[src/rtl/boot_loader.sv]
// Byte-stream program loader: writes a framed image into memory, verifies
// its checksum and then releases the CPU core from reset.
//
// Ports:
//   clk, rst_n        clock and synchronous active-low reset
//   rx_valid/rx_data  incoming byte stream, rx_ready accepts it
//   mem_wr/addr/wdata one-cycle write strobe with address and data
//   cpu_rst_n         CPU reset, released only after a verified load
//   load_done         image loaded and verified
//   load_err          last frame failed
module boot_loader #(
  parameter logic [12:0] BASE_ADDR      = 13'h0000,
  parameter logic [7:0]  SYNC_BYTE      = 8'hA5,
  parameter logic [15:0] TIMEOUT_CYCLES = 16'd50000
) (
  input  logic        clk,
  input  logic        rst_n,
  input  logic        rx_valid,
  input  logic [7:0]  rx_data,
  output logic        rx_ready,
  output logic        mem_wr,
  output logic [12:0] mem_addr,
  output logic [7:0]  mem_wdata,
  output logic        cpu_rst_n,
  output logic        load_done,
  output logic        load_err
);

  localparam logic [2:0] S_IDLE   = 3'd0;
  localparam logic [2:0] S_LEN_HI = 3'd1;
  localparam logic [2:0] S_LEN_LO = 3'd2;
  localparam logic [2:0] S_DATA   = 3'd3;
  localparam logic [2:0] S_CSUM   = 3'd4;
  localparam logic [2:0] S_DONE   = 3'd5;
  localparam logic [2:0] S_ERR    = 3'd6;

  logic [2:0]  state;
  logic [4:0]  len_hi;
  logic [12:0] len;
  logic [12:0] cnt;
  logic [7:0]  sum;
  logic [15:0] tmo;

  logic acc;
  logic in_frame;
  logic tmo_hit;
  logic [12:0] len_new;

  assign acc      = rx_valid && rx_ready;
  assign in_frame = (state == S_LEN_HI) || (state == S_LEN_LO) ||
                    (state == S_DATA)   || (state == S_CSUM);
  // Fires on the idle cycle that would bring the count to the limit.
  assign tmo_hit  = (TIMEOUT_CYCLES != 16'd0) &&
                    (tmo == TIMEOUT_CYCLES - 16'd1);
  assign len_new  = {len_hi, rx_data};

  always_ff @(posedge clk) begin
    if (!rst_n) begin
      state     <= S_IDLE;
      len_hi    <= '0;
      len       <= '0;
      cnt       <= '0;
      sum       <= '0;
      tmo       <= '0;
      rx_ready  <= 1'b1;
      mem_wr    <= 1'b0;
      mem_addr  <= '0;
      mem_wdata <= '0;
      cpu_rst_n <= 1'b0;
      load_done <= 1'b0;
      load_err  <= 1'b0;
    end else begin
      mem_wr <= 1'b0;
      if (acc) begin
        tmo <= '0;
      end else if (in_frame) begin
        tmo <= tmo + 16'd1;
      end
      if (acc) begin
        case (state)
          S_IDLE, S_ERR: begin
            if (rx_data == SYNC_BYTE) begin
              state    <= S_LEN_HI;
              load_err <= 1'b0;
            end
          end
          S_LEN_HI: begin
            if (rx_data[7:5] != 3'd0) begin
              state    <= S_ERR;
              load_err <= 1'b1;
            end else begin
              len_hi <= rx_data[4:0];
              state  <= S_LEN_LO;
            end
          end
          S_LEN_LO: begin
            len   <= len_new;
            cnt   <= '0;
            sum   <= '0;
            state <= (len_new == 13'd0) ? S_CSUM : S_DATA;
          end
          S_DATA: begin
            mem_wr    <= 1'b1;
            mem_addr  <= BASE_ADDR + cnt;
            mem_wdata <= rx_data;
            sum       <= sum + rx_data;
            cnt       <= cnt + 13'd1;
            if (cnt == len - 13'd1) begin
              state <= S_CSUM;
            end
          end
          S_CSUM: begin
            if (rx_data == sum) begin
              state     <= S_DONE;
              rx_ready  <= 1'b0;
              cpu_rst_n <= 1'b1;
              load_done <= 1'b1;
            end else begin
              state    <= S_ERR;
              load_err <= 1'b1;
            end
          end
          default: ;
        endcase
      end else if (in_frame && tmo_hit) begin
        state    <= S_ERR;
        load_err <= 1'b1;
        tmo      <= '0;
      end
    end
  end

endmodule
[config.mk]
export PLATFORM = ihp-sg13g2
export DESIGN_NAME = boot_loader
export DESIGN_NICKNAME = d
export VERILOG_FILES = /design/src/rtl/boot_loader.sv
export SDC_FILE = /design/constraint.sdc
export NUM_CORES = 1
export LEC_CHECK = 0
export BUFFER_PORTS_ARGS = -buffer_cell sg13g2_buf_2
export CORE_ASPECT_RATIO = 0.6
export CORE_MARGIN = 20
export CORE_UTILIZATION = 40
export DETAILED_ROUTE_END_ITERATION = 7
export SLEW_MARGIN = 20
export SYNTH_ARGS = -nofsm -noshare
export SYNTH_HDL_FRONTEND = slang
export SYNTH_SLANG_ARGS = --single-unit
[constraint.sdc]
create_clock -name clk -period 1.7 [get_ports clk]
set_input_delay 0.17 -clock clk [delete_from_list [all_inputs] [get_ports clk]]
set_output_delay 0.17 -clock clk [all_outputs]
set_load 0.02 [all_outputs]
==> results.sh, run 1 <==
export IMPL_outcome="complete, but fails checks"
export IMPL_violations="max-fanout violations"
export IMPL_syn2layout_area_growth_pct=21.9
export IMPL_cts_made_buffers=17
export IMPL_fin_crit_ns=1.64
export IMPL_nets=712
export IMPL_holdCritPathClass="primary input to register"
export IMPL_antenna_found_initial=0
export IMPL_p_switching_mw=1.17
export IMPL_fp_dieW_um=229
export IMPL_pre_cts_ws_ns=0.0434
export IMPL_first_global_vias=4259
export IMPL_fin_crit_sh_pct=96.3
export IMPL_clock_sinks=83
export IMPL_die_area_um2=35100
export IMPL_grt_pass1_wl_mm=26.6
export IMPL_cts_root_buf="buf_8"
export IMPL_hold_violations=0
export IMPL_start_util_pct=41.5
export IMPL_cp_max_fo=4
export IMPL_instances_no_fill=712
export IMPL_design_area_um2=10400
export IMPL_cp_start_kind="register"
export IMPL_grt_max_degree=17
export IMPL_synth_cell_type_count=32
export IMPL_hpwl_mm=13.5
export IMPL_drtAntennaViolNets=0
export IMPL_num_vias=4004
export IMPL_maxCapViolCount=0
export IMPL_synth_top_area_cell="dfrbpq_1"
export IMPL_wirelength_mm=17.1
export IMPL_place_congestion=0.495
export IMPL_clk_latency_ns=0.30
export IMPL_slew_headroom_pct=88.1
export IMPL_syn_instance_count=547
export IMPL_worst_hold_slack_ns=0.0995
export IMPL_grt_overflow=0
export IMPL_drive_gt1_share_pct=8.85
export IMPL_ctsHtreeMaxLevel=4
export IMPL_clk_pin_slew_ns=0.03
export IMPL_postCtsHoldBufs=0
export IMPL_arrival_ns=1.82
export IMPL_leakagePower_nw=688
export IMPL_portBuffers=36
export IMPL_core_area_um2=20600
export IMPL_setup_viol=0
export IMPL_p_per_area_nw_per_um2=542
export IMPL_top_level_ports=37
export IMPL_comb_power_share_pct=13.8
export IMPL_slowest_stage="or4_1"
export IMPL_ys_warn_count=1
export IMPL_num_rows=29
export IMPL_post_drt_wl_per_cell_um=24.0
export IMPL_pwr_share_clk_pct=37.2
export IMPL_synth_top_area_share_pct=47.6
export IMPL_drcViolationCount=0
export IMPL_die_y_um=153
export IMPL_critPathMaxStageDelay_ns=0.23
export IMPL_intPower_mw=4.48
export IMPL_ys_seq_area_share_pct=47.6
export IMPL_diodes=0
export IMPL_post_synth_cell_area_avg_um2=15.6
export IMPL_finalWorstSetupSlack_ns=0.0631
export IMPL_cts_buffer_depth=2
export IMPL_dp_cells=681
export IMPL_avgViaCountPerCell=5.62
export IMPL_endpoint_kind="register"
export IMPL_critPathTopFamily="simple AND/OR/NAND/NOR gates"
export IMPL_vdd_drop_max_v=0.00689
export IMPL_swShare_pct=20.7
export IMPL_finClkSkew_ns=0.00630
export IMPL_drv_fanout=1
export IMPL_maxSlewViolCount=0
export IMPL_tightest_slew_ns=0.300
export IMPL_cts_tree="built"
export IMPL_post_dp_cell_area_um2=9570
export IMPL_tap_cells=0
export IMPL_dr_first_iter_drc_count=133
export IMPL_synth_ff_type="dfrbpq_1"
export IMPL_crit_chain="or4_1, buf_2, o21ai_1, nand3_1, mux2_1, nor4_2, a21o_1, mux2_1, a21o_1"
export IMPL_power_frac_seq_pct=49.1
export IMPL_max_clock_freq_mhz=611
export IMPL_grtUsageTotal_pct=6.65
export IMPL_critPathKind="register to register"
export IMPL_ys_ff_latch=83
export IMPL_firstDrtPassIters=4
export IMPL_netlist_area_um2=8550
export IMPL_crit_buf_inv=1
export IMPL_crit_required_ns=1.88
export IMPL_synth_area_top_cells="dfrbpq_1, nor2_1, o21ai_1, a21oi_1, xor2_1"
[path summary, 6_finish.rpt]
| path | startpoint | to | slack (ns) | cells after the start |
|---|---|---|---|---|
| max | len[1]$_SDFFE_PN0P_ | state[1]$_SDFFE_PN0P_ | 0.06 | 9 |
| min | rx_data[6] | len[6]$_SDFFE_PN0P_ | 0.1 | 3 |
| max reg2reg | len[1]$_SDFFE_PN0P_ | state[1]$_SDFFE_PN0P_ | 0.06 | 9 |
| min reg2reg | mem_addr[5]$_SDFFE_PN0P_ | mem_addr[5]$_SDFFE_PN0P_ | 0.30 | 2 |
[cell type report]
cell class | count | area (um^2)
clock buffer | 17 | 749
clock inverter | 13 | 70.8
fill | 1195 | 10200
inverter | 25 | 136
multi-input combinational | 396 | 4030
sequential | 83 | 4070
tie | 83 | 602
timing repair buffer | 95 | 769
[Yosys cell counts, types with 7 or more instances]
cell and n:
nand4_1 8, inv_1 25, nand3_1 20, a21o_1 7, mux2_1 19, xor2_1 24, a21oi_1 40, nor2_1 71
dfrbpq_1 83, nand2_1 46, nor3_1 14, xnor2_1 23, o21ai_1 41, and2_1 26, nor4_1 11, buf_1 37
[stage by stage]
step	util, %	setup TNS, ns	total power [mW]
2_1_floorplan	-	0	3.31
3_3_place_gp	46.4	0	3.52
3_5_place_dp	46.4	0	3.53
4_1_cts	50.4	0	5.66
5_1_grt	50.5	-0.00580	5.84
6_report	50.5	0	5.64
[cell usage in the layout, fill, tap and decap left out, types with 23 or more instances in the layout]
cell type  count
buf_1         54
nor2_1        71
nand2_1       46
o21ai_1       41
tiehi         83
xnor2_1       23
and2_1        26
a21oi_1       40
xor2_1        24
dfrbpq_1      83
inv_1         38
buf_2         40
[sequential cells by signal, indices dropped and copies added (netlist names)]
name,flops
tmo,16
cnt,13
len,13
mem_addr,13
mem_wdata,8
sum,8
len_hi,5
state,3
load_done,1
load_err,1
mem_wr,1
rx_ready,1
[worst reg2reg max path, delay by kind of cell (launching register included)]
family          cells  stage delay [ns]
simple gates        3             0.48
compound gates      3             0.42
mux                 2             0.32
flops               1             0.20
buf+inv             1             0.11
[per-layer routing]
layer	vias up	track usage, %	routed length, um
Metal3	67	12.9	9030
Metal1	2142	-	-
Metal4	2	0.0500	348
Metal2	1793	13.6	7670
Metal5	-	0	23
[repair_timing]
action / in CTS / in global routing
endpoints found under the setup margin: 0 / 4
setup buffers: 0 / 1
resized for setup: 0 / 4
[cells by family (layout without fill, tap and decap cells)]
family	after synthesis	count (layout)	synth area share, %
other cells	1	83	0.0849
xor+xnor	47	47	7.98
flops	83	83	47.6
buf+inv	67	150	5.45
mux	19	19	4.03
simple gates	232	232	23.8
compound gates	98	98	11.1
[power groups by stage]
stage          clock network, mW  registers [mW]  logic, mW
5_1_grt                     2.22            2.77      0.850
2_1_floorplan                  0            2.78      0.529
3_3_place_gp                   0            2.79      0.730
6_report                    2.10            2.77      0.776
3_5_place_dp                   0            2.79      0.742
4_1_cts                     2.14            2.77      0.748
Power figures use the tool's default switching activity.
==> inputs of run 2 (changes only) <==
--- a/config.mk
+++ b/config.mk
@@ -9,6 +9,7 @@
 export CORE_ASPECT_RATIO = 0.6
 export CORE_MARGIN = 20
 export CORE_UTILIZATION = 40
+export CTS_BUF_LIST = sg13g2_buf_4 sg13g2_buf_8
 export DETAILED_ROUTE_END_ITERATION = 7
 export SLEW_MARGIN = 20
 export SYNTH_ARGS = -nofsm -noshare
==> run 2 against run 1 <==
Sequential cell count is the same. The flow still finishes with violations (max-fanout violations). Largest cell class unchanged. Non-clock buffer count shrank 1. Clock skew shrank 0.0021 ns. Highest routed layer is now Metal4.
==> results.sh, run 2 (synthesis gave the netlist of run 1 again) <==
export IMPL_ctsHtreeMaxLevel=4
export IMPL_tap_cells=0
export IMPL_clk_latency_ns=0.23
export IMPL_largest_reg_flops=16
export IMPL_grt_pass1_wl_mm=26.2
export IMPL_crit_top_cell="a21o_1"
export IMPL_violations="max-fanout violations"
export IMPL_r2r_start="len[0]$_SDFFE_PN0P_"
export IMPL_die_area_um2=35100
export IMPL_maxCapViolCount=0
export IMPL_top_layer_used="Metal4"
export IMPL_first_global_vias=4236
export IMPL_startpoint="len[0]$_SDFFE_PN0P_"
export IMPL_cts_root_buf="buf_8"
export IMPL_place_congestion=0.495
export IMPL_top_level_ports=37
export IMPL_cts_made_buffers=17
export IMPL_drcViolationCount=0
export IMPL_cts_tree="built"
export IMPL_crit_buf_inv=1
export IMPL_cp_max_fo=4
export IMPL_drive_gt1_share_pct=8.72
export IMPL_tightest_slew_ns=0.329
export IMPL_diodes=0
export IMPL_p_total_mw=4.84
export IMPL_maxSlewViolCount=0
export IMPL_cp_endpoint="state[1]$_SDFFE_PN0P_"
export IMPL_hpwl_mm=13.5
export IMPL_largest_register="tmo"
export IMPL_num_vias=4001
export IMPL_finClkSkew_ns=0.00425
export IMPL_avgViaCountPerCell=5.63
export IMPL_portBuffers=36
export IMPL_leakagePower_nw=699
export IMPL_hold_violations=0
export IMPL_fin_crit_ns=1.61
export IMPL_intPower_mw=3.79
export IMPL_tns_ns=0
export IMPL_critPathKind="register to register"
export IMPL_r2r_end="state[1]$_SDFFE_PN0P_"
export IMPL_swShare_pct=21.6
export IMPL_finish_utilization_pct=48.8
export IMPL_arrival_ns=1.73
export IMPL_pwr_share_clk_pct=26.9
export IMPL_cp_start_kind="register"
export IMPL_drv_fanout=1
export IMPL_crit_cells=9
export IMPL_comb_power_share_pct=15.9
export IMPL_endpoint_kind="register"
export IMPL_wl_metal3_mm=9.01
export IMPL_power_frac_seq_pct=57.2
export IMPL_hold_depth=3
export IMPL_start_util_pct=41.5
export IMPL_slowest_stage="or4_1"
export IMPL_num_rows=29
export IMPL_firstDrtPassIters=4
export IMPL_fp_dieW_um=229
export IMPL_holdCritPathClass="primary input to register"
export IMPL_drtAntennaViolNets=0
export IMPL_critPathTopFamily="simple AND/OR/NAND/NOR gates"
export IMPL_dr_first_iter_drc_count=149
export IMPL_syn2layout_area_growth_pct=17.7
export IMPL_grt_setup_unrepaired="no"
export IMPL_nets=711
export IMPL_cts_setup_buffers=0
export IMPL_reg2reg_slack_ns=0.09
export IMPL_wl_metal2_mm=7.51
export IMPL_grt_max_degree=17
export IMPL_post_drt_wl_per_cell_um=23.6
export IMPL_crit_chain="or4_1, buf_2, nor4_1, a21o_1, a22oi_1, nor4_2, a21o_1, mux2_1, a21o_1"
export IMPL_layout_common_cells="dfrbpq_1, tiehi, nor2_1"
export IMPL_critPathMaxStageDelay_ns=0.24
export IMPL_ff2ff_path_depth=9
export IMPL_wl_metal4_um=277
export IMPL_die_y_um=153
export IMPL_max_clock_freq_mhz=619
export IMPL_p_per_area_nw_per_um2=481
export IMPL_fin_crit_sh_pct=95.0
export IMPL_wirelength_mm=16.8
export IMPL_p_switching_mw=1.05
export IMPL_clock_sinks=83
export IMPL_slew_headroom_pct=86.9
export IMPL_core_area_um2=20600
export IMPL_clk_pin_slew_ns=0.03
export IMPL_crit_required_ns=1.81
export IMPL_vdd_drop_max_v=0.00513
export IMPL_setup_viol=0
export IMPL_grt_overflow=0
export IMPL_outcome="complete, but fails checks"
export IMPL_antenna_found_initial=0
export IMPL_cts_buffer_depth=2
export IMPL_grtUsageTotal_pct=6.45
run 2: changes by cell type in the layout (fill, tap and decap cells not counted), sizes merged:
cell / previous run / this run
buf: 112 / 111
run 2: worst min-delay path by stage:
stage,startpoint,slack (ns),to
after global placement,mem_addr[5]$_SDFFE_PN0P_,0.29,mem_addr[5]$_SDFFE_PN0P_
after CTS,rx_data[6],0.15,len[6]$_SDFFE_PN0P_
final,rx_data[6],0.17,len[6]$_SDFFE_PN0P_
after detailed placement,mem_addr[5]$_SDFFE_PN0P_,0.29,mem_addr[5]$_SDFFE_PN0P_
after global routing,rx_data[6],0.16,len[6]$_SDFFE_PN0P_
after floorplan,rx_data[6],0.28,len[6]$_SDFFE_PN0P_
run 2: area by class of cell:
type                       count  area, um^2
timing repair buffer          94         762
multi-input combinational    396        4020
tie                           83         602
fill                        1224       10600
sequential                    83        4070
clock inverter                13        70.8
inverter                      25         136
clock buffer                  17         401
run 2: worst register-to-register path: stages (launching register included):
cell and delay, ns:
dfrbpq_1 0.20, or4_1 0.24, buf_2 0.11, nor4_1 0.15, a21o_1 0.11, a22oi_1 0.09, nor4_2 0.17, a21o_1 0.16
mux2_1 0.16, a21o_1 0.12
run 2: routing by layer:
metal   global-route usage [%]  vias to the layer above
Metal1                       -                     2139
Metal2                    13.0                     1799
Metal3                    12.7                       63
Metal4                       0                        0
Metal5                       0                        -
run 2: metrics by stage:
stage,cells,cell area [um^2],setup slack [ns],hold slack (ns)
3_3_place_gp,681,9570,0.103,0.288
6_report,711,10100,0.0853,0.167
4_1_cts,711,10000,0.0377,0.146
2_1_floorplan,629,9150,0.0304,0.276
3_5_place_dp,681,9570,0.0434,0.291
5_1_grt,711,10100,0.00738,0.160
run 2: repair_timing:
item,CTS,global route
resized for setup,0,3
hold buffers,0,0
endpoints found under the setup margin,0,3
run 2: power groups by stage:
stage | clock [mW] | sequential (mW) | combinational (mW)
3_5_place_dp | 0 | 2.79 | 0.742
4_1_cts | 1.33 | 2.77 | 0.745
2_1_floorplan | 0 | 2.78 | 0.529
5_1_grt | 1.39 | 2.77 | 0.842
6_report | 1.30 | 2.77 | 0.772
3_3_place_gp | 0 | 2.79 | 0.730
